This design was run with modified .lib files in place of the original ASAP7 PDK's. Gate delays, capacitances and power were changed (see the excerpt below), so these are not the results of the original ASAP7. The PDK's .lef, .gds and wire RC files are unchanged.

[config.mk]
export PLATFORM = asap7
export DESIGN_NAME = find_global_bkt_lvl_flat
export DESIGN_NICKNAME = d
export VERILOG_FILES = /design/src/rtl/find_global_bkt_lvl_if.sv /design/src/rtl/find_global_bkt_lvl.sv /design/src/flat_wrapper.sv
export SDC_FILE = /design/constraint.sdc
export NUM_CORES = 1
export LEC_CHECK = 0
export BUFFER_PORTS_ARGS = -buffer_cell BUFx2_ASAP7_75t_R
export CAP_MARGIN = 20
export CORE_MARGIN = 1.2
export CORE_UTILIZATION = 50
export CORNER = TC
export DETAILED_ROUTE_END_ITERATION = 6
export HOLD_SLACK_MARGIN = 3.0
export PLACE_DENSITY = 0.78
export SETUP_SLACK_MARGIN = 15.0
export SLEW_MARGIN = 20
export SYNTH_ARGS = -nofsm -noshare
export SYNTH_HDL_FRONTEND = slang
export SYNTH_SLANG_ARGS = --single-unit
export TC_NLDM_LIB_FILES = /design/modified/asap7sc7p5t_AO_RVT_TT_nldm_211120.lib /design/modified/asap7sc7p5t_INVBUF_RVT_TT_nldm_220122.lib /design/modified/asap7sc7p5t_OA_RVT_TT_nldm_211120.lib /design/modified/asap7sc7p5t_SIMPLE_RVT_TT_nldm_211120.lib /design/modified/asap7sc7p5t_SEQ_RVT_TT_nldm_220123.lib
[constraint.sdc]
# times in ps, capacitances in fF
create_clock -name clk -period 330 [get_ports clk]
set_input_delay 16.5 -clock clk [delete_from_list [all_inputs] [get_ports clk]]
set_output_delay 16.5 -clock clk [all_outputs]
set_load 2 [all_outputs]
[src/rtl/find_global_bkt_lvl_if.sv]
// -----------------------------------------------------------------------------
// find_global_bkt_lvl_if
// Bundles the controller handshake and level-table access signals of the
// global backtrack-level search stage.
//   master : controller / level-table side (drives start, core level, rd data)
//   slave  : search stage (drives done/busy, results, rd/wr strobes)
// Signal names keep the stage-relative _i/_o suffixes.
// -----------------------------------------------------------------------------
interface find_global_bkt_lvl_if #(
   parameter int WIDTH_BIN_ID = 10,
   parameter int WIDTH_LVL    = 16
);
   logic                    start_find_i;
   logic [WIDTH_LVL-1:0]    bkt_lvl_from_core_i;
   logic                    done_find_o;
   logic                    busy_o;
   logic [WIDTH_LVL-1:0]    bkt_lvl_o;
   logic [WIDTH_BIN_ID-1:0] bkt_bin_o;
   logic                    lvl_rd_en_o;
   logic [WIDTH_LVL-1:0]    lvl_rd_addr_o;
   logic [WIDTH_BIN_ID:0]   lvl_rd_data_i;
   logic                    lvl_wr_en_o;
   logic [WIDTH_LVL-1:0]    lvl_wr_addr_o;
   logic [WIDTH_BIN_ID:0]   lvl_wr_data_o;

   modport master (
      output start_find_i, bkt_lvl_from_core_i, lvl_rd_data_i,
      input  done_find_o, busy_o, bkt_lvl_o, bkt_bin_o,
             lvl_rd_en_o, lvl_rd_addr_o, lvl_wr_en_o, lvl_wr_addr_o, lvl_wr_data_o
   );

   modport slave (
      input  start_find_i, bkt_lvl_from_core_i, lvl_rd_data_i,
      output done_find_o, busy_o, bkt_lvl_o, bkt_bin_o,
             lvl_rd_en_o, lvl_rd_addr_o, lvl_wr_en_o, lvl_wr_addr_o, lvl_wr_data_o
   );
endinterface

[src/rtl/find_global_bkt_lvl.sv]
// -----------------------------------------------------------------------------
// find_global_bkt_lvl
// Scans the global level table downward from the core's backtrack level,
// finds the highest level whose decision is not yet flipped, marks it flipped
// and returns {level, owning bin}. A returned bin of 0 means global UNSAT.
//
// Ports:
//   clk   : clock
//   rst   : synchronous, active-low reset
//   bus   : find_global_bkt_lvl_if.slave
//           start_find_i / bkt_lvl_from_core_i : start pulse + requested level
//           done_find_o / busy_o               : completion pulse, busy flag
//           bkt_lvl_o / bkt_bin_o              : result, held until next done
//           lvl_rd_*  : table read, data valid the cycle after lvl_rd_en_o
//           lvl_wr_*  : table write, data format {dcd_bin, has_bkt}
//
// state   | meaning
// --------+--------------------------------------------------------------
// S_IDLE  | waiting for start_find_i
// S_READ  | read strobe for level r_lvl is on the table port
// S_CHECK | table data for r_lvl is valid; decide found / skip / UNSAT
// S_WRITE | write strobe marking r_lvl as flipped
// S_DONE  | one-cycle completion pulse, results valid
// -----------------------------------------------------------------------------
module find_global_bkt_lvl #(
   parameter int WIDTH_BIN_ID = 10,
   parameter int WIDTH_LVL    = 16
) (
   input  logic                 clk,
   input  logic                 rst,
   find_global_bkt_lvl_if.slave bus
);

   typedef enum logic [2:0] {
      S_IDLE  = 3'd0,
      S_READ  = 3'd1,
      S_CHECK = 3'd2,
      S_WRITE = 3'd3,
      S_DONE  = 3'd4
   } state_t;

   localparam logic [WIDTH_LVL-1:0] LVL_ONE = WIDTH_LVL'(1);

   state_t                  r_state, w_state_nxt;
   logic [WIDTH_LVL-1:0]    r_lvl, w_lvl_nxt;
   logic [WIDTH_BIN_ID-1:0] r_bin, w_bin_nxt;
   logic [WIDTH_LVL-1:0]    w_res_lvl;
   logic [WIDTH_BIN_ID-1:0] w_res_bin;

   logic                    w_has_bkt;
   logic [WIDTH_BIN_ID-1:0] w_dcd_bin;

   logic                    w_rd_en, w_wr_en, w_done, w_busy;

   logic                    r_done, r_busy, r_rd_en, r_wr_en;
   logic [WIDTH_LVL-1:0]    r_bkt_lvl, r_rd_addr, r_wr_addr;
   logic [WIDTH_BIN_ID-1:0] r_bkt_bin;
   logic [WIDTH_BIN_ID:0]   r_wr_data;

   assign w_has_bkt = bus.lvl_rd_data_i[0];
   assign w_dcd_bin = bus.lvl_rd_data_i[WIDTH_BIN_ID:1];

   // All outputs are registered: they are computed from the next state so the
   // strobes line up with the state they belong to.
   always_ff @(posedge clk) begin
      if (!rst) begin
         r_state   <= S_IDLE;
         r_lvl     <= '0;
         r_bin     <= '0;
         r_done    <= 1'b0;
         r_busy    <= 1'b0;
         r_rd_en   <= 1'b0;
         r_rd_addr <= '0;
         r_wr_en   <= 1'b0;
         r_wr_addr <= '0;
         r_wr_data <= '0;
         r_bkt_lvl <= '0;
         r_bkt_bin <= '0;
      end else begin
         r_state   <= w_state_nxt;
         r_lvl     <= w_lvl_nxt;
         r_bin     <= w_bin_nxt;
         r_done    <= w_done;
         r_busy    <= w_busy;
         r_rd_en   <= w_rd_en;
         r_rd_addr <= w_rd_en ? w_lvl_nxt : '0;
         r_wr_en   <= w_wr_en;
         r_wr_addr <= w_wr_en ? w_lvl_nxt : '0;
         r_wr_data <= w_wr_en ? {w_bin_nxt, 1'b1} : '0;
         if (w_done) begin
            r_bkt_lvl <= w_res_lvl;
            r_bkt_bin <= w_res_bin;
         end
      end
   end

   always_comb begin
      w_state_nxt = r_state;
      w_lvl_nxt   = r_lvl;
      w_bin_nxt   = r_bin;
      w_res_lvl   = '0;
      w_res_bin   = '0;
      case (r_state)
         S_IDLE: begin
            if (bus.start_find_i) begin
               w_lvl_nxt   = bus.bkt_lvl_from_core_i;
               w_state_nxt = (bus.bkt_lvl_from_core_i == '0) ? S_DONE : S_READ;
            end
         end
         S_READ:  w_state_nxt = S_CHECK;
         S_CHECK: begin
            if (!w_has_bkt) begin
               w_bin_nxt   = w_dcd_bin;
               w_state_nxt = S_WRITE;
            end else if (r_lvl <= LVL_ONE) begin
               // every level down to 1 already flipped: global UNSAT
               w_state_nxt = S_DONE;
            end else begin
               w_lvl_nxt   = r_lvl - LVL_ONE;
               w_state_nxt = S_READ;
            end
         end
         S_WRITE: begin
            w_res_lvl   = r_lvl;
            w_res_bin   = r_bin;
            w_state_nxt = S_DONE;
         end
         S_DONE:  w_state_nxt = S_IDLE;
         default: w_state_nxt = S_IDLE;
      endcase
   end

   always_comb begin
      w_rd_en = (w_state_nxt == S_READ);
      w_wr_en = (w_state_nxt == S_WRITE);
      w_done  = (w_state_nxt == S_DONE);
      w_busy  = (w_state_nxt != S_IDLE);
   end

   assign bus.done_find_o   = r_done;
   assign bus.busy_o        = r_busy;
   assign bus.bkt_lvl_o     = r_bkt_lvl;
   assign bus.bkt_bin_o     = r_bkt_bin;
   assign bus.lvl_rd_en_o   = r_rd_en;
   assign bus.lvl_rd_addr_o = r_rd_addr;
   assign bus.lvl_wr_en_o   = r_wr_en;
   assign bus.lvl_wr_addr_o = r_wr_addr;
   assign bus.lvl_wr_data_o = r_wr_data;

endmodule

[src/flat_wrapper.sv]
// flat-port wrapper written by rule: the top's interface ports become plain ports
module find_global_bkt_lvl_flat 
#(
   parameter int WIDTH_BIN_ID = 10,
   parameter int WIDTH_LVL    = 16
)
  (clk, rst, bus_start_find_i, bus_bkt_lvl_from_core_i, bus_lvl_rd_data_i, bus_done_find_o, bus_busy_o, bus_bkt_lvl_o, bus_bkt_bin_o, bus_lvl_rd_en_o, bus_lvl_rd_addr_o, bus_lvl_wr_en_o, bus_lvl_wr_addr_o, bus_lvl_wr_data_o);
  find_global_bkt_lvl_if #(.WIDTH_BIN_ID(WIDTH_BIN_ID), .WIDTH_LVL(WIDTH_LVL)) bus_i ();
  input  logic clk;
  input  logic rst;
  input wire logic [$bits(bus_i.start_find_i)-1:0] bus_start_find_i;
  input wire logic [$bits(bus_i.bkt_lvl_from_core_i)-1:0] bus_bkt_lvl_from_core_i;
  input wire logic [$bits(bus_i.lvl_rd_data_i)-1:0] bus_lvl_rd_data_i;
  output wire logic [$bits(bus_i.done_find_o)-1:0] bus_done_find_o;
  output wire logic [$bits(bus_i.busy_o)-1:0] bus_busy_o;
  output wire logic [$bits(bus_i.bkt_lvl_o)-1:0] bus_bkt_lvl_o;
  output wire logic [$bits(bus_i.bkt_bin_o)-1:0] bus_bkt_bin_o;
  output wire logic [$bits(bus_i.lvl_rd_en_o)-1:0] bus_lvl_rd_en_o;
  output wire logic [$bits(bus_i.lvl_rd_addr_o)-1:0] bus_lvl_rd_addr_o;
  output wire logic [$bits(bus_i.lvl_wr_en_o)-1:0] bus_lvl_wr_en_o;
  output wire logic [$bits(bus_i.lvl_wr_addr_o)-1:0] bus_lvl_wr_addr_o;
  output wire logic [$bits(bus_i.lvl_wr_data_o)-1:0] bus_lvl_wr_data_o;
  assign bus_i.start_find_i = bus_start_find_i;
  assign bus_i.bkt_lvl_from_core_i = bus_bkt_lvl_from_core_i;
  assign bus_i.lvl_rd_data_i = bus_lvl_rd_data_i;
  assign bus_done_find_o = bus_i.done_find_o;
  assign bus_busy_o = bus_i.busy_o;
  assign bus_bkt_lvl_o = bus_i.bkt_lvl_o;
  assign bus_bkt_bin_o = bus_i.bkt_bin_o;
  assign bus_lvl_rd_en_o = bus_i.lvl_rd_en_o;
  assign bus_lvl_rd_addr_o = bus_i.lvl_rd_addr_o;
  assign bus_lvl_wr_en_o = bus_i.lvl_wr_en_o;
  assign bus_lvl_wr_addr_o = bus_i.lvl_wr_addr_o;
  assign bus_lvl_wr_data_o = bus_i.lvl_wr_data_o;
  find_global_bkt_lvl #(.WIDTH_BIN_ID(WIDTH_BIN_ID), .WIDTH_LVL(WIDTH_LVL)) u_core (.clk(clk), .rst(rst), .bus(bus_i));
endmodule
[asap7_excerpts/config.mk]
# Some lines of asap7/config.mk
# The design's config.mk overrides what is set with ?=.
export DONT_USE_CELLS          = *x1p*_ASAP7* *xp*_ASAP7*
export DONT_USE_CELLS          += SDF* ICG*
export MIN_ROUTING_LAYER       ?= M2
export MIN_CLK_ROUTING_LAYER   ?= M4
export MAX_ROUTING_LAYER       ?= M7
[asap7_excerpts/tech.lef]
# Some lines of asap7/lef/asap7_tech_1x_201209.lef
LAYER M2
  TYPE ROUTING ;
  DIRECTION HORIZONTAL ;
  WIDTH 0.018 ;
  PITCH 0.045 0.036 ;
END M2
LAYER M3
  TYPE ROUTING ;
  DIRECTION VERTICAL ;
  PITCH 0.036 ;
  WIDTH 0.018 ;
END M3
LAYER M4
  TYPE ROUTING ;
  DIRECTION HORIZONTAL ;
  PITCH 0.048 ;
  WIDTH 0.024 ;
END M4
LAYER M5
  TYPE ROUTING ;
  DIRECTION VERTICAL ;
  PITCH 0.048 ;
  WIDTH 0.024 ;
END M5
LAYER M6
  TYPE ROUTING ;
  DIRECTION HORIZONTAL ;
  PITCH 0.064 ;
  WIDTH 0.032 ;
END M6
LAYER M7
  TYPE ROUTING ;
  DIRECTION VERTICAL ;
  PITCH 0.064 ;
  WIDTH 0.032 ;
  TYPE ROUTING ;
  DIRECTION VERTICAL ;
END M7
# Some lines of asap7/lef/asap7sc7p5t_28_R_1x_220121a.lef
SITE asap7sc7p5t
  CLASS CORE ;
  SIZE 0.054 BY 0.270 ;
END asap7sc7p5t
[asap7_excerpts/setRC.tcl]
# Some lines of asap7/setRC.tcl
# Resistance in kohm and capacitance in fF, per um of wire. Final timing uses extracted values instead.
set_layer_rc -layer M2 -resistance 4.62311E-02 -capacitance 1.84542E-01
set_layer_rc -layer M3 -resistance 3.63251E-02 -capacitance 1.53955E-01
set_layer_rc -layer M4 -resistance 2.03083E-02 -capacitance 1.89434E-01
set_layer_rc -layer M5 -resistance 1.93005E-02 -capacitance 1.71593E-01
set_layer_rc -layer M6 -resistance 1.18619E-02 -capacitance 1.76146E-01
set_layer_rc -layer M7 -resistance 1.25311E-02 -capacitance 1.47030E-01
set_wire_rc -signal -resistance 3.23151E-02 -capacitance 1.73323E-01
set_wire_rc -clock -resistance 5.13971E-02 -capacitance 1.44549E-01
[asap7_excerpts/modified/cells.lib]
/* Modified .lib (not the original ASAP7 values) */
/* Excerpt of the modified library that the flow read. Cells: for some kinds of gate, the type with
   the most total area after synthesis (run 1). Some cells of the worst setup path after layout (run
   1) are included. Some of that path's arcs have their delay table, with only the index points near
   the path's slews and loads. Of an arc's conditions, only those that set its delay on the path are
   kept. The other tables are samples, cut to their first index points. Units and nominal
   conditions, the same in each file, are given once. Other cells, attributes and tables are
   omitted. */
/* /design/modified/asap7sc7p5t_AO_RVT_TT_nldm_211120.lib (modified) */
library (asap7sc7p5t_AO_RVT_TT_nldm_211120) {
  delay_model : table_lookup;
  capacitive_load_unit (1,ff);
  leakage_power_unit : "1pW";
  time_unit : "1ps";
  voltage_unit : "1V";
  input_threshold_pct_fall : 50;
  input_threshold_pct_rise : 50;
  nom_voltage : 0.7;
  output_threshold_pct_fall : 50;
  output_threshold_pct_rise : 50;
  slew_lower_threshold_pct_fall : 10;
  slew_lower_threshold_pct_rise : 10;
  slew_upper_threshold_pct_fall : 90;
  slew_upper_threshold_pct_rise : 90;
  lu_table_template (delay_template_7x7_x1) {
    variable_1 : input_net_transition;
    variable_2 : total_output_net_capacitance;
  }
  cell (AO22x1_ASAP7_75t_R) {
    area : 0.13122;
    leakage_power () {
      value : 64.7082;
    }
    pin (Y) {
      direction : output;
      function : "(A1 * A2) + (B1 * B2)";
      max_capacitance : 46.08;
      timing () {
        related_pin : "A1";
        timing_sense : positive_unate;
        timing_type : combinational;
        cell_rise (delay_template_7x7_x1) {
          index_1 ("5, 10, 20");
          index_2 ("0.72, 1.44, 2.88");
          values ( \
            "29.1337, 34.1089, 42.7978", \
            "30.775, 35.7465, 44.4354", \
            "33.9749, 38.935, 47.6279" \
          );
        }
      }
    }
    pin (A1) {
      direction : input;
      capacitance : 0.511402;
    }
    pin (A2) {
      direction : input;
      capacitance : 0.559749;
    }
    pin (B1) {
      direction : input;
      capacitance : 0.543797;
    }
    pin (B2) {
      direction : input;
      capacitance : 0.580116;
    }
  }
}
/* /design/modified/asap7sc7p5t_INVBUF_RVT_TT_nldm_220122.lib (modified) */
library (asap7sc7p5t_INVBUF_RVT_TT_nldm_211120) {
  lu_table_template (delay_template_7x7_x1) {
    variable_1 : input_net_transition;
    variable_2 : total_output_net_capacitance;
  }
  power_lut_template (power_template_7x7_x1) {
    variable_1 : input_transition_time;
    variable_2 : total_output_net_capacitance;
  }
  cell (BUFx2_ASAP7_75t_R) {
    area : 0.0729;
    leakage_power () {
      value : 99.591;
    }
    pin (Y) {
      direction : output;
      function : "A";
      max_capacitance : 92.16;
    }
    pin (A) {
      direction : input;
      capacitance : 0.502222;
    }
  }
  cell (BUFx3_ASAP7_75t_R) {
    area : 0.08748;
    pin (Y) {
      direction : output;
      function : "A";
      max_capacitance : 92.16;
      timing () {
        related_pin : "A";
        timing_sense : positive_unate;
        timing_type : combinational;
        cell_rise (delay_template_7x7_x1) {
          index_1 ("40, 80, 160");
          index_2 ("1.44, 2.88");
          values ( \
            "28.4461, 31.1566", \
            "36.2785, 39.1365", \
            "46.5588, 49.7534" \
          );
        }
      }
    }
    pin (A) {
      direction : input;
      capacitance : 0.591815;
    }
  }
  cell (INVx1_ASAP7_75t_R) {
    area : 0.04374;
    leakage_power () {
      value : 41.9502;
    }
    pin (Y) {
      direction : output;
      function : "!A";
      max_capacitance : 46.08;
      timing () {
        related_pin : "A";
        timing_sense : negative_unate;
        timing_type : combinational;
        cell_rise (delay_template_7x7_x1) {
          index_1 ("5, 10, 20");
          index_2 ("0.72, 1.44");
          values ( \
            "8.63394, 12.3016", \
            "10.8742, 14.5199", \
            "14.4915, 19.0857" \
          );
        }
      }
      internal_power () {
        related_pin : "A";
        rise_power (power_template_7x7_x1) {
          index_1 ("5, 10");
          index_2 ("0.72, 1.44, 2.88");
          values ( \
            "0.115497, 0.118519, 0.120561", \
            "0.110425, 0.113276, 0.114149" \
          );
        }
      }
    }
    pin (A) {
      direction : input;
      capacitance : 0.638526;
    }
  }
}
/* /design/modified/asap7sc7p5t_OA_RVT_TT_nldm_211120.lib (modified) */
library (asap7sc7p5t_OA_RVT_TT_nldm_211120) {
  lu_table_template (delay_template_7x7_x1) {
    variable_1 : input_net_transition;
    variable_2 : total_output_net_capacitance;
  }
  cell (OAI22x1_ASAP7_75t_R) {
    area : 0.1458;
    leakage_power () {
      value : 121.401;
    }
    pin (Y) {
      direction : output;
      function : "(!A1 * !A2) + (!B1 * !B2)";
      max_capacitance : 46.08;
      timing () {
        related_pin : "A2";
        timing_sense : negative_unate;
        timing_type : combinational;
        when : "(!A1 * B1 * !B2)";
        cell_rise (delay_template_7x7_x1) {
          index_1 ("20, 40");
          index_2 ("0.72, 1.44, 2.88");
          values ( \
            "20.7044, 25.1495, 33.3481", \
            "26.5645, 32.6031, 42.5717" \
          );
        }
      }
    }
    pin (A1) {
      direction : input;
      capacitance : 1.13449;
    }
    pin (A2) {
      direction : input;
      capacitance : 1.28069;
    }
    pin (B1) {
      direction : input;
      capacitance : 1.03747;
    }
    pin (B2) {
      direction : input;
      capacitance : 1.1891;
    }
  }
}
/* /design/modified/asap7sc7p5t_SIMPLE_RVT_TT_nldm_211120.lib (modified) */
library (asap7sc7p5t_SIMPLE_RVT_TT_nldm_211120) {
  lu_table_template (delay_template_7x7_x1) {
    variable_1 : input_net_transition;
    variable_2 : total_output_net_capacitance;
  }
  power_lut_template (power_template_7x7_x1) {
    variable_1 : input_transition_time;
    variable_2 : total_output_net_capacitance;
  }
  cell (AND2x2_ASAP7_75t_R) {
    area : 0.08748;
    leakage_power () {
      value : 160.271;
    }
    pin (Y) {
      direction : output;
      function : "(A * B)";
      max_capacitance : 92.16;
      timing () {
        related_pin : "A";
        timing_sense : positive_unate;
        timing_type : combinational;
        cell_rise (delay_template_7x7_x1) {
          index_1 ("5, 10");
          index_2 ("1.44, 2.88");
          values ( \
            "18.4443, 21.8454", \
            "19.594, 22.9849" \
          );
        }
      }
      internal_power () {
        related_pin : "B";
        rise_power (power_template_7x7_x1) {
          index_1 ("5, 10");
          index_2 ("1.44, 2.88, 5.76");
          values ( \
            "0.133074, 0.139098, 0.145267", \
            "0.130503, 0.136462, 0.142772" \
          );
        }
      }
    }
    pin (A) {
      direction : input;
      capacitance : 0.517159;
    }
    pin (B) {
      direction : input;
      capacitance : 0.563165;
    }
  }
  cell (NAND2x1_ASAP7_75t_R) {
    area : 0.08748;
    leakage_power () {
      value : 100.359;
    }
    pin (Y) {
      direction : output;
      function : "(!A) + (!B)";
      max_capacitance : 46.08;
      timing () {
        related_pin : "A";
        timing_sense : negative_unate;
        timing_type : combinational;
        cell_rise (delay_template_7x7_x1) {
          index_1 ("5, 10");
          index_2 ("0.72, 1.44");
          values ( \
            "12.3487, 15.8761", \
            "14.3901, 18.0333" \
          );
        }
      }
    }
    pin (A) {
      direction : input;
      capacitance : 1.0595;
    }
    pin (B) {
      direction : input;
      capacitance : 1.05965;
    }
  }
  cell (NOR2x1_ASAP7_75t_R) {
    area : 0.08748;
    leakage_power () {
      value : 68.1121;
    }
    pin (Y) {
      direction : output;
      function : "(!A * !B)";
      max_capacitance : 46.08;
      timing () {
        related_pin : "A";
        timing_sense : negative_unate;
        timing_type : combinational;
        cell_rise (delay_template_7x7_x1) {
          index_1 ("5, 10");
          index_2 ("0.72, 1.44, 2.88");
          values ( \
            "14.8139, 19.2921, 28.1142", \
            "17.2138, 21.7274, 30.5953" \
          );
        }
      }
    }
    pin (A) {
      direction : input;
      capacitance : 1.1816;
    }
    pin (B) {
      direction : input;
      capacitance : 1.20027;
    }
  }
  cell (OR3x1_ASAP7_75t_R) {
    area : 0.08748;
    leakage_power () {
      value : 59.2719;
    }
    pin (Y) {
      direction : output;
      function : "(A) + (B) + (C)";
      max_capacitance : 46.08;
      timing () {
        related_pin : "C";
        timing_sense : positive_unate;
        timing_type : combinational;
        cell_rise (delay_template_7x7_x1) {
          index_1 ("20, 40");
          index_2 ("1.44, 2.88");
          values ( \
            "23.3669, 29.5339", \
            "28.1263, 34.3388" \
          );
        }
      }
    }
    pin (A) {
      direction : input;
      capacitance : 0.550103;
    }
    pin (B) {
      direction : input;
      capacitance : 0.514348;
    }
    pin (C) {
      direction : input;
      capacitance : 0.514614;
    }
  }
  cell (XNOR2x2_ASAP7_75t_R) {
    area : 0.16038;
    leakage_power () {
      value : 276.748;
    }
    pin (Y) {
      direction : output;
      function : "(A * B) + (!A * !B)";
      max_capacitance : 92.16;
      timing () {
        related_pin : "A";
        timing_sense : positive_unate;
        timing_type : combinational;
        when : "B";
        cell_rise (delay_template_7x7_x1) {
          index_1 ("5, 10, 20");
          index_2 ("1.44, 2.88, 5.76");
          values ( \
            "26.1426, 30.5545, 38.1312", \
            "27.521, 31.9323, 39.5105", \
            "30.2048, 34.6016, 42.1516" \
          );
        }
      }
    }
    pin (A) {
      direction : input;
      capacitance : 1.07965;
    }
    pin (B) {
      direction : input;
      capacitance : 1.04379;
    }
  }
}
/* /design/modified/asap7sc7p5t_SEQ_RVT_TT_nldm_220123.lib (modified) */
library (asap7sc7p5t_SEQ_RVT_TT_nldm_220123) {
  lu_table_template (delay_template_7x7) {
    variable_1 : input_net_transition;
    variable_2 : total_output_net_capacitance;
  }
  power_lut_template (passive_power_template_7x1) {
    variable_1 : input_transition_time;
  }
  cell (DFFHQNx1_ASAP7_75t_R) {
    area : 0.2916;
    leakage_power () {
      value : 238.926;
    }
    pin (QN) {
      direction : output;
      function : "IQN";
      max_capacitance : 46.08;
      timing () {
        related_pin : "CLK";
        timing_sense : non_unate;
        timing_type : rising_edge;
        cell_rise (delay_template_7x7) {
          index_1 ("20, 40, 80");
          index_2 ("1.44, 2.88, 5.76");
          values ( \
            "55.6144, 63.3929, 76.4336", \
            "60.9094, 68.6934, 81.7299", \
            "68.1888, 75.9776, 89.0185" \
          );
        }
      }
    }
    pin (CLK) {
      direction : input;
      capacitance : 0.569683;
      internal_power () {
        when : "(!D * !QN)";
        fall_power (passive_power_template_7x1) {
          index_1 ("5, 10");
          values ( \
            "0.77468, 0.770047" \
          );
        }
      }
    }
    pin (D) {
      direction : input;
      capacitance : 0.670586;
    }
    ff (IQN,IQNN) {
      clocked_on : "CLK";
      next_state : "!D";
    }
  }
}
# results with the modified .lib
### Word-level counts from Yosys, hierarchy flattened

Index checks and enable logic that the tools add are counted.

* output and inout port bits: 73
* bits of input ports: 30
* flip-flop bits (word level): 102
* word-level logic and storage cells: 40

* $lt $le $gt $ge: 1
* $add $sub $neg: 1
* eq/ne operators: 6
* reductions and logical operators: 5
* mux-type cells: 14

Operators with widths (number)
* $mux W16: 4
* $pmux W16 S2: 1
* $mux W10: 3
* $le A16 B1 Y1 const B: 1
* $logic_not A16 Y1: 1
* $sub A16 B1 Y16 const B: 1
* $mux W3: 4
* $pmux W3 S4: 1
* $eq A3 B2 Y1 const B: 3
* $eq A3 B1 Y1 const B: 2
* $reduce_and A2 Y1: 2
* $eq A3 B3 Y1 const B: 1
* $logic_not A3 Y1: 1
* $reduce_bool A3 Y1: 1
* $mux W1: 1

### Depth between registers and ports, before layout

Gate-level depths: netlist (run 1).

* depth after elaboration: 6
* depth in mapped cells: 8
* depth with buffers taken out: 5

### Worst setup path before layout (run 1)

OpenSTA, ideal clock, no wires.

* kind: register to register
* start point: register u_core.r_state[0]
* end point: register u_core.r_rd_addr[0], in the netlist u_core.bus.lvl_rd_addr_o[0]
* setup time: 5.9 ps
* path buffers: 0
* setup slack: 10.0 ps
* cell stages (with the launch flop): 6
* arrival: 314.1 ps
* required time: 324.1 ps
* period minus slack after synthesis: 320.0 ps
* cells stage by stage: DFFHQNx1 > NAND2x2 > NOR2x1 > OA211x2 > OR3x1 > AND2x2

* longest elaborated chain between the ends: 4
* elaborated cells on any way between the ends: 9
* classes of those cells: eq/ne: 4; mux: 3; reduce/logical: 2

RTL lines
* start, declared: line find_global_bkt_lvl.sv:44 `state_t r_state, w_state_nxt;`
* start signal, assigned: line find_global_bkt_lvl.sv:80 `r_state <= w_state_nxt;`
* $eq A3 B2 Y1 (tied with other cells): line find_global_bkt_lvl.sv:103 `case (r_state)`
* $pmux W3 S4: line find_global_bkt_lvl.sv:103
* $eq A3 B1 Y1: line find_global_bkt_lvl.sv:134 `w_rd_en = (w_state_nxt == S_READ);`
* $reduce_and A2 Y1 (no line)
* end signal, assigned: line find_global_bkt_lvl.sv:86 `r_rd_addr <= w_rd_en ? w_lvl_nxt : '0;`
* end, declared: line find_global_bkt_lvl.sv:56 `logic [WIDTH_LVL-1:0] r_bkt_lvl, r_rd_addr, r_wr_addr;`

Parallel ways exist; a longest one is shown, timed or not.
A chain may end at the register's enable or synchronous reset.

### Worst setup path in the final report (run 1)

* start point: register u_core.r_state[1]
* end point: register u_core.r_bkt_bin[9], in the netlist u_core.bus.bkt_bin_o[9]

* longest elaborated chain between the ends: 3
* elaborated cells on any way between the ends: 8
* classes of those cells: eq/ne: 4; mux: 3; reduce/logical: 1

RTL lines
* $eq A3 B2 Y1 (tied with other cells): line find_global_bkt_lvl.sv:103
* $pmux W3 S4: line find_global_bkt_lvl.sv:103
* $eq A3 B3 Y1: line find_global_bkt_lvl.sv:136 `w_done = (w_state_nxt == S_DONE);`
* end signal, assigned: line find_global_bkt_lvl.sv:92 `r_bkt_bin <= w_res_bin;`
* end, declared: line find_global_bkt_lvl.sv:57 `logic [WIDTH_BIN_ID-1:0] r_bkt_bin;`

Parallel ways exist; a longest one is shown, timed or not.

### Use of the excerpt's cells after synthesis (run 1)

Instances and area
* DFFHQNx1: number 100, area of all instances 29.160 um^2
* INVx1: number 89, area of all instances 3.893 um^2
* AND2x2: number 44, area of all instances 3.849 um^2
* OAI22x1: number 26, area of all instances 3.791 um^2
* NAND2x1: number 16, area of all instances 1.400 um^2
* BUFx2: number 18, area of all instances 1.312 um^2
* OR3x1: number 15, area of all instances 1.312 um^2
* AO22x1: number 9, area of all instances 1.181 um^2
* XNOR2x2: number 6, area of all instances 0.962 um^2
* NOR2x1: number 10, area of all instances 0.875 um^2
* BUFx3: number 4, area of all instances 0.350 um^2
* types not in the excerpt (22): number 105, area of all instances 12.378 um^2
* total: number 442, area of all instances 60.463 um^2

### Slew, load and delay along the final worst setup path (run 1)

Extracted parasitics: loads include the wires, and delays are computed at the effective capacitance, not at the whole load.

* kind: register to register
* launch clock arrival: 73.1 ps

Arc by arc
* DFFHQNx1: arc CLK -> QN, transitions rise -> rise, input wire delay 0.0 ps, input slew 33.8 ps, load 3.90 fF, arc delay 71.5 ps, output arrival 144.6 ps
* BUFx3: arc A -> Y, transitions rise -> rise, input wire delay 0.2 ps, input slew 45.8 ps, load 1.93 fF, arc delay 30.5 ps, output arrival 175.3 ps
* BUFx4f: arc A -> Y, transitions rise -> rise, input wire delay 0.2 ps, input slew 12.6 ps, load 6.28 fF, arc delay 25.2 ps, output arrival 200.7 ps
* OR3x1: arc C -> Y, transitions rise -> rise, input wire delay 0.4 ps, input slew 20.2 ps, load 2.50 fF, arc delay 27.8 ps, output arrival 228.8 ps
* OAI21x1: arc A2 -> Y, transitions rise -> fall, input wire delay 0.3 ps, input slew 27.4 ps, load 2.12 fF, arc delay 23.8 ps, output arrival 252.9 ps
* OR3x1: arc C -> Y, transitions fall -> fall, input wire delay 0.2 ps, input slew 31.5 ps, load 4.18 fF, arc delay 49.6 ps, output arrival 302.8 ps
* BUFx10: arc A -> Y, transitions fall -> fall, input wire delay 0.4 ps, input slew 39.7 ps, load 12.55 fF, arc delay 40.4 ps, output arrival 343.6 ps
* OAI22x1: arc A2 -> Y, transitions fall -> rise, input wire delay 3.3 ps, input slew 22.1 ps, load 0.82 fF, arc delay 21.9 ps, output arrival 368.9 ps

* arrival: 368.9 ps
* required time: 384.5 ps
* setup slack: 15.6 ps

# results with the modified .lib
==> key figures, run 1 <==
STA
  – Minimum clock period: approximately 310 ps
  – Setup Viol. Count Final: 0
  – Setup TNS: 0 ps
  – Rel. slew slack: 43.1%
  – Max frequency: approximately 3200 MHz
  – Slew Viols, Final: 0
  – Setup Skew: between 5 and 6 ps
  – Period utilization: 95.3%
  – Worst-margin pin slew: 182 ps
  – Final hold vios: 0
  – RSZ-0062 raised after global routing: yes

Global route
  – GR Overflow Total: 0
  – Largest net degree at the start of global routing: 28
  – First-pass GRT wire length: 2.03 mm
  – Vias in the first global route: 4277
  – Total Routing Usage GR: 8.80%

Min path
  – Hold path start: bus_bkt_lvl_from_core_i[14]
  – Worst min-delay path class: input port to flip-flop

Synth
  – Top cells by area, synth: DFFHQNx1, INVx1, AND2x2
  – FF+latch count, synth: 100
  – Post-synth cell types: 33
  – Mean post-synth cell area: roughly 0.14 sq um
  – Mapped cell area: 60.5 sq um
  – Yosys warning count: 1
  – Synth Net Count: 472
  – Syn Inst Count: 442
  – Post-synth top area share: between 40% and 50%
  – Synth area leader: DFFHQNx1
  – Post-synthesis sequential area ratio: 48.2%

Pwr
  – Power per cell area: ~12000 nW/um^2
  – Leakage: 66.6 nW
  – Sequential Power Share: 56.1%
  – Worst ir drop on vdd: 5.94 mV
  – P_int: 0.691 mW
  – Switching share of power: 25.3%
  – Clock power share: 25.7%
  – Part of the power in combinational logic: 18.2%
  – Switching power total: 0.234 mW

Detailed routing
  – Max Used Layer: M5
  – Vias: 4490
  – Routed len/inst: 1.94 microns
  – DRT iter0 DRCs: 123
  – Post-route DRC: 0
  – DRT antenna net count: 0
  – M4 WL: 128 microns
  – Pre-antenna DRT Iters: 4
  – Vias per inst: 6.52
  – WL final: 1.34 mm
  – M2 WL: 492 microns
  – M3 wirelength from detailed routing: between 600 and 700 microns

Final layout
  – ANT cells: 0
  – Most common cell after layout, fill and taps aside: BUFx2
  – Commonest cells after routing, fill and taps aside: BUFx2, DFFHQNx1, INVx1
  – Fin util: 66.1%
  – Final standard cell area without fillers: 77.8 sq um
  – Area added between synthesis and finish: 28.7%
  – NumNets Final: 636
  – Ratio of cells with drive above 1 in the final layout: 48.1%

Critical path
  – CP Launch Point: u_core.r_state[1]
  – Worst endpoint required time: 385 ps
  – CP Max Fanout: 8
  – Reg2Reg Launch Point: u_core.r_state[1]
  – Crit. End Element: flip-flop
  – Crit start category: flip-flop
  – Crit Path Class: flip-flop to flip-flop
  – Arr. time, crit path: 369 ps

Run
  – Maxcap violations: 0

Die
  – Die Y: 13.4 microns
  – Die W: 13.4 microns
  – Ports: 103
  – Num rows: 40
  – Die area: 179 sq um
  – Starting Density: 51.3%
  – Core area: 118 sq um

Clocking
  – Maximum level of the CTS H-tree: 3
  – Max Root-Sink Buffers: 2
  – Root Buffer: BUFx4
  – CTS tree: done
  – Clock transition at the registers of the reported paths: 34 ps
  – CTS buffer count: 9
  – Clock sink total: 100
  – Clock latency on the worst-skew pair: 74 ps

Placed design
  – HPWL after DPL: 982 microns
  – Post-DP Area: a little over 70 sq um
  – # port buffers: between 100 and 150
  – Routability Congestion: 0.616

Outcome
  – Status: finished clean
[sequential cells by signal (all words and copies together) (netlist names), 2 cells and up]
signal and flops:
u_core.bus.bkt_lvl_o 16, u_core.bus.lvl_rd_addr_o 16, u_core.bus.lvl_wr_addr_o 16, u_core.r_lvl 16
u_core.bus.bkt_bin_o 10, u_core.bus.lvl_wr_data_o 10, u_core.r_bin 10, u_core.r_state 2
[worst max-delay path, cell delays in order, from the launching register on]
cell      delay (ps)
DFFHQNx1          72
BUFx3             30
BUFx4f            25
OR3x1             28
OAI21x1           24
OR3x1             50
BUFx10            40
OAI22x1           22
[through the flow]
step / std cells / total power [mW] / hold WS [ps] / setup slack [ps]
2_1_floorplan: 442 / 0.661 / 22.9 / 14.7
3_3_place_gp: 625 / 0.690 / 43.2 / 8.60
3_5_place_dp: 625 / 0.691 / 43.4 / 0.00117
4_1_cts: 677 / 0.917 / 3.47 / 13.4
5_1_grt: 689 / 0.943 / 6.40 / 8.51
6_report: 689 / 0.925 / 9.81 / 15.6
[logic make-up after synthesis]
family                 count (synthesis)  share of synthesized area [%]
AO/OA/AOI/OAI                         78                           16.0
AND/OR/NAND/NOR                      142                           23.8
flip-flops                           100                           48.2
buffers and inverters                116                           10.3
XOR/XNOR                               6                           1.59
[worst paths after layout]
path | endpoint | slack, ps | depth (start not counted)
setup / recovery | u_core.bus.bkt_bin_o[9] | 16 | 7
hold / removal | u_core.bus.lvl_rd_addr_o[14] | 10 | 3
setup reg to reg | u_core.bus.bkt_bin_o[9] | 16 | 7
hold reg to reg | u_core.bus.bkt_lvl_o[9] | 57 | 1
[metal layers]
| layer | track usage [%] | up-vias |
|---|---|---|
| M1 | - | 1762 |
| M2 | 19.2 | 2347 |
| M3 | 17.5 | 313 |
| M4 | 3.07 | 68 |
| M5 | 3.16 | 0 |
| M6 | 0 | 0 |
| M7 | 0 | - |
[power groups by stage]
stage | clock network, mW | registers [mW] | logic [mW]
6_report | 0.238 | 0.518 | 0.168
5_1_grt | 0.250 | 0.519 | 0.174
4_1_cts | 0.240 | 0.519 | 0.159
3_5_place_dp | 0 | 0.541 | 0.150
3_3_place_gp | 0 | 0.541 | 0.149
2_1_floorplan | 0 | 0.540 | 0.121
[timing repair]
item / 4_1_cts / 5_1_grt
hold endpoints to repair: 20 / 4
hold buffers: 31 / 4
resized for setup: 8 / 14
pin swaps: 2 / 4
setup endpoints to repair: 43 / 49
setup buffers: 6 / 7
cloned: 1 / 1
[final cells by class]
| type | instances | area [sq um] |
|---|---|---|
| clock inverters | 1 | 0.321 |
| well taps | 80 | 2.33 |
| repair buffers | 180 | 14.3 |
| multi-input cells | 226 | 25.4 |
| fillers | 588 | 40.0 |
| inverters | 89 | 3.92 |
| flip-flops and latches | 100 | 29.2 |
| clock buffers | 13 | 2.32 |
[synthesized netlist by cell type, drive strengths merged]
library cell  instances
AO21                 11
OR2                   4
BUF                  27
AND4                 12
OR3                  15
AOI21                 3
OR5                   2
AND2                 53
XNOR2                 6
NOR2                 10
AO22                  9
OAI21                 2
AOI211                2
NOR3                  3
OA21                 10
INV                  89
NAND2                17
OR4                   3
AO221                 1
AOI22                 1
AND3                 11
AND5                  7
DFFHQN              100
OA211                12
OAI22                26
AO32                  1
NAND3                 5
Power figures use the tool's default switching activity.
==> run 2: changes to the inputs <==
Settings changed: ABC_AREA set to 1, PLACE_DENSITY 0.78 to 0.77, RECOVER_POWER set to 100.
# results with the modified .lib
==> run 2 against run 1 <==
Sequential share of layout area fell by 2.0 points. Wire length grew 1.3%. Die area up 8.6%. Core utilization fell by 3.1 points. Critical endpoint is now u_core.bus.lvl_wr_addr_o[12]. Largest cell class unchanged. Global-route usage is essentially flat. Combinational power grew 7%. Cell count is 15% higher. Clock power decreased by 8%.
==> key figures, run 2 <==
Placed design
  – # port buffers: 102
  – HPWL after DPL: 1.03 mm
  – Post-DP Area: 76.5 sq um
  – Cells after DPL: about 730
  – Routability Congestion: 0.604

Synth
  – Mean post-synth cell area: 0.123 sq um
  – Synth Net Count: 575
  – Async set-or-reset flop fraction in the synthesized netlist: 0%
  – FF+latch count, synth: 100
  – Top cells by area, synth: DFFHQNx1, INVx1, OAI21x1
  – Post-synth cell types: 28
  – Synth area leader: DFFHQNx1
  – Simple-Gate Fraction of Synth Area: 25.9%
  – Largest family of logic cells by synthesized area: simple AND/OR/NAND/NOR gates
  – Synth Flop Type: DFFHQNx1
  – Area share of fa/ha/maj cells after synthesis: 0%
  – Top-count cell post-synth: INVx1
  – Post-synth top area share: 43.6%
  – Yosys warning count: 1
  – Syn Inst Count: 545
  – Compound-gate portion of the synthesized area: a little over an eighth
  – Xor/xnor cell area share of the yosys netlist: approximately 2.6%
  – Synth top cells by count: INVx1, DFFHQNx1, AND2x2
  – Post-synthesis sequential area ratio: between 40 and 50%
  – Mapped cell area: 66.8 sq um

Critical path
  – Crit-path leading delay family: simple AND/OR/NAND/NOR gates
  – CP Max Fanout: 5
  – Crit start category: flip-flop
  – Crit Path Class: flip-flop to flip-flop
  – WP depth: 8
  – FF-to-FF path depth: 8
  – Critical Path, Cell by Cell: BUFx2, AND2x2, AND3x1, AND3x2, AND3x1, XOR2x2, OAI21x1, AND2x2
  – Delay of the slowest cell on the worst path: 62 ps
  – Arr. time, crit path: roughly 370 ps
  – Worst endpoint required time: 392 ps
  – CP bufs+invs: 1
  – Highest-delay cell along the critical path: DFFHQNx1
  – Crit. End Element: flip-flop

Detailed routing
  – Routed len/inst: 1.70 microns
  – DRT iter0 DRCs: just under 80
  – M2 WL: 460 microns
  – WL final: 1.35 mm
  – Post-route DRC: 0
  – Vias per inst: 6.14
  – M4 WL: ~130 microns
  – M3 wirelength from detailed routing: slightly below 700 microns
  – Pre-antenna DRT Iters: 3
  – DRT antenna net count: 0
  – Vias: 4881

Final layout
  – NumNets Final: 737
  – Non-filler cells, final: approximately 800
  – Multi-input logic area: 28.0 sq um
  – Ratio of cells with drive above 1 in the final layout: 40.6%
  – Commonest cells after routing, fill and taps aside: BUFx2, INVx1, DFFHQNx1
  – Most common cell after layout, fill and taps aside: BUFx2
  – Final standard cell area without fillers: between 80 and 90 sq um
  – # fillers: about 680
  – Register area: 29.2 sq um
  – Fin util: 62.9%
  – Area added between synthesis and finish: 22.9%
  – ANT cells: 0

Outcome
  – Status: finished clean

STA
  – Max frequency: 3220 MHz
  – Final hold vios: 0
  – RSZ-0062 raised after global routing: yes
  – Setup TNS: 0 ps
  – Setup Viol. Count Final: 0
  – Rel. slew slack: a little under two thirds
  – Minimum clock period: 310 ps
  – Period utilization: 94.0%
  – Slew Viols, Final: 0
  – Setup Skew: 5.60 ps
  – Worst-margin pin slew: approximately 120 ps

Global route
  – First-pass GRT wire length: 2.16 mm
  – Vias in the first global route: around 4.7k
  – GR Overflow Total: 0
  – Total Routing Usage GR: 8.78%
  – Largest net degree at the start of global routing: 26

Pwr
  – Leakage: 71.1 nW
  – Worst ir drop on vdd: 4.08 mV
  – Total power: 0.912 mW
  – Power per cell area: 11100 nW/um^2

Clocking
  – Clock latency on the worst-skew pair: 75 ps
  – Clock transition at the registers of the reported paths: between 30 and 40 ps
  – CTS tree: done
  – CTS buffer count: 9
  – Root Buffer: BUFx4
  – Clock sink total: 100
  – Maximum level of the CTS H-tree: 3
  – Max Root-Sink Buffers: 2

Die
  – Core area: 130 sq um
  – Die Y: 14.0 microns
  – Ports: 103
  – Die W: 14.0 microns
  – Num rows: 42
  – Starting Density: 51.2%
  – Die area: between 150 and 200 sq um

Run
  – Maxcap violations: 0

Min path
  – Hold depth: 5
  – Worst min-delay path class: input port to flip-flop
[run 2: repair_timing]
action	4_1_cts	5_1_grt
hold endpoints to repair	60	0
hold buffers	46	0
setup buffers	0	2
gates resized for setup	0	7
endpoints found under the setup margin	0	38
[run 2: stage by stage]
step	hold slack, ps	setup WS [ps]
6_report	12.2	19.8
5_1_grt	9.24	9.35
4_1_cts	9.39	15.6
3_5_place_dp	40.3	19.2
3_3_place_gp	39.9	24.6
2_1_floorplan	18.9	18.4
[run 2: final timing paths]
kind / slack (ps) / startpoint / to
worst max-delay path: 20 / u_core.r_lvl[1] / u_core.bus.lvl_wr_addr_o[12]
worst min-delay path: 12 / bus_bkt_lvl_from_core_i[13] / u_core.bus.lvl_rd_addr_o[13]
worst max register to register: 20 / u_core.r_lvl[1] / u_core.bus.lvl_wr_addr_o[12]
worst min register to register: 67 / u_core.r_bin[7] / u_core.bus.bkt_bin_o[7]
[run 2: routing by layer]
metal	global-route usage, %	part of all wire [%]	vias up
M7	0	0	-
M6	0	0	0
M5	4.17	5.8	0
M4	3.07	9.4	81
M3	18.7	51	281
M2	16.8	34	2528
M1	-	-	1991
[run 2: cell type report]
| type | instances | area share, % |
|---|---|---|
| clock buffers | 15 | 2.61 |
| inverters | 141 | 7.53 |
| multi-input cells | 271 | 34.1 |
| flip-flops and latches | 100 | 35.5 |
| well taps | 84 | 2.98 |
| repair buffers | 184 | 17.3 |
[run 2: cells by family after synthesis]
group / after synthesis
AND/OR/NAND/NOR: 185
AO/OA/AOI/OAI: 75
XOR/XNOR: 11
flip-flops: 100
buffers and inverters: 174
[run 2: power by group]
group | internal [mW] | switching (mW) | leakage, nW | total [mW]
sequential | 0.508 | 0.00652 | 22.9 | 0.514
clock | 0.0933 | 0.125 | 2.13 | 0.219
combinational | 0.0755 | 0.104 | 46.0 | 0.180
total | 0.676 | 0.236 | 71.1 | 0.912
[run 2: worst reg2reg max path, stage delays in order (launching register included)]
cell,delay (ps)
DFFHQNx1,62
BUFx2,34
AND2x2,26
AND3x1,28
AND3x2,33
AND3x1,32
XOR2x2,36
OAI21x1,24
AND2x2,24
==> run 3: changes to the inputs <==
--- a/config.mk
+++ b/config.mk
@@ -9,4 +9,5 @@
 export BUFFER_PORTS_ARGS = -buffer_cell BUFx2_ASAP7_75t_R
 export CAP_MARGIN = 20
+export CORE_ASPECT_RATIO = 1.2
 export CORE_MARGIN = 1.2
 export CORE_UTILIZATION = 50
==> constraint.sdc (replaced) <==
# times in ps, capacitances in fF
create_clock -name clk -period 330 [get_ports clk]
set_input_delay 33 -clock clk [delete_from_list [all_inputs] [get_ports clk]]
set_output_delay 33 -clock clk [all_outputs]
set_load 2 [all_outputs]
# results with the modified .lib
==> run 3 against run 2 <==
Sequential power is essentially flat. Sequential share of layout area increased by 0.59 points. Hold slack worse by 6.1 ps. Core utilization shrank 0.88 points. Register-to-register slack gained 2 ps. Global-route usage about the same. Sequential cell count did not move. Wire length fell by 0.22%. Clock power shrank 2%. Non-clock buffer count shrank 25. Setup slack better by 1.6 ps. Critical path type unchanged. Largest power group unchanged.
==> key figures, run 3 (same netlist as run 2, synthesis figures left out) <==
Global route
  – First-pass GRT wire length: 2.18 mm
  – Largest net degree at the start of global routing: between 40 and 50
  – Vias in the first global route: 4676
  – GR Overflow Total: 0
  – Total Routing Usage GR: 8.74%

Final layout
  – Most common cell after layout, fill and taps aside: INVx1
  – Area added between synthesis and finish: 20.9%
  – # fillers: 671
  – NumNets Final: 713
  – Commonest cells after routing, fill and taps aside: INVx1, BUFx2, DFFHQNx1
  – ANT cells: 0
  – Ratio of cells with drive above 1 in the final layout: 38.5%
  – Non-filler cells, final: 780
  – Final standard cell area without fillers: 80.8 sq um

Clocking
  – Clock latency on the worst-skew pair: about 76 ps
  – Maximum level of the CTS H-tree: 3
  – CTS tree: done
  – Max Root-Sink Buffers: 2
  – Clock sink total: 100
  – Root Buffer: BUFx4
  – Clock transition at the registers of the reported paths: 36 ps
  – CTS buffer count: 9

STA
  – RSZ-0062 raised after global routing: no
  – Rel. slew slack: 63.9%
  – Max frequency: roughly 3200 MHz
  – Worst-margin pin slew: 116 ps
  – Slew Viols, Final: 0
  – Setup TNS: 0 ps
  – Setup Skew: ~5.4 ps
  – Setup Viol. Count Final: 0
  – Period utilization: 93.5%
  – Final hold vios: 0
  – Minimum clock period: 309 ps

Detailed routing
  – Vias per inst: 6.07
  – Pre-antenna DRT Iters: 4
  – DRT iter0 DRCs: 87
  – Post-route DRC: 0
  – WL final: approximately 1.4 mm
  – DRT antenna net count: 0
  – Routed len/inst: ~1.7 microns
  – Vias: ~4.7k

Run
  – Maxcap violations: 0

Min path
  – Hold depth: 4
  – Worst min-delay path class: input port to flip-flop

Die
  – Num rows: 46
  – Die area: 195 sq um
  – Die W: 13.0 microns
  – Die Y: 15.1 microns
  – Ports: 103
  – Starting Density: 51.3%
  – Core area: between 100 and 150 sq um

Critical path
  – Arr. time, crit path: 384 ps
  – Worst endpoint required time: 406 ps
  – Crit start category: flip-flop
  – FF-to-FF path depth: 7
  – Crit. End Element: flip-flop
  – Crit Path Class: flip-flop to flip-flop
  – CP Max Fanout: 15

Placed design
  – # port buffers: 102
  – Post-DP Area: 76.5 sq um
  – Cells after DPL: 739
  – Routability Congestion: slightly above 0.6
  – HPWL after DPL: between 1 and 1.5 mm

Pwr
  – Leakage: 69.5 nW
  – Power per cell area: roughly 11000 nW/um^2
  – Worst ir drop on vdd: between 4 and 5 mV

Outcome
  – Status: finished clean
run 3: cell type report:
cell class                      instances  area (sq um)  share of cell area, %
Sequential cell                       100          29.2                   36.1
Multi-Input combinational cell        272          28.1                   34.8
Timing Repair Buffer                  159          12.4                   15.3
Inverter                              141          6.18                   7.65
Tap cell                               92          2.68                   3.32
Clock buffer                           11          1.56                   1.93
Clock inverter                          5         0.656                  0.812
run 3: per-stage QoR:
step	total power, mW	setup WS [ps]	hold WS [ps]	util [%]
floorplan	0.681	18.4	35.4	-
global placement	0.707	3.12	56.5	58.8
detailed placement	0.710	-4.19	57.9	58.8
CTS	0.909	15.6	4.97	62.0
global route	0.927	15.0	4.62	62.1
finish	0.907	21.3	6.07	62.1
run 3: worst max-delay path: stages (launching register included):
cell	delay (ps)
DFFHQNx1	59
AND2x2	30
AND3x1	36
BUFx6f	37
NOR2x1	46
AOI22x1	36
OAI21x1	30
AND2x2	26
run 3: final timing paths:
path	startpoint	endpoint	slack, ps
worst max-delay path	u_core.bus.done_find_o	u_core.bus.lvl_wr_addr_o[9]	21
worst min-delay path	bus_bkt_lvl_from_core_i[14]	u_core.bus.lvl_rd_addr_o[14]	6
worst min register to register	u_core.r_bin[7]	u_core.bus.bkt_bin_o[7]	72
worst max register to register	u_core.bus.done_find_o	u_core.bus.lvl_wr_addr_o[9]	21
run 3: metal layers:
| metal | wire, microns | global-route usage [%] | vias up | share of wire, % |
|---|---|---|---|---|
| M2 | 444 | 16.8 | 2416 | 33 |
| M6 | 0 | 0 | 0 | 0 |
| M7 | 0 | 0 | - | 0 |
| M3 | 701 | 19.0 | 307 | 52 |
| M5 | 54 | 2.81 | 0 | 4.0 |
| M4 | 150 | 3.62 | 64 | 11 |
| M1 | - | - | 1945 | - |
run 3: repair_timing:
| item | CTS | global route |
|---|---|---|
| gates cloned | 1 | 0 |
| setup buffers | 2 | 1 |
| resized for setup | 2 | 8 |
| hold buffers | 21 | 0 |
| endpoints found under the hold margin | 25 | 0 |
| pin swaps | 2 | 2 |
| setup endpoints to repair | 8 | 31 |
run 3: power breakdown:
| group | switching (mW) | internal (mW) |
|---|---|---|
| Combinational | 0.105 | 0.0741 |
| Clock | 0.138 | 0.0761 |
| Sequential | 0.00620 | 0.507 |
| Total | 0.249 | 0.658 |
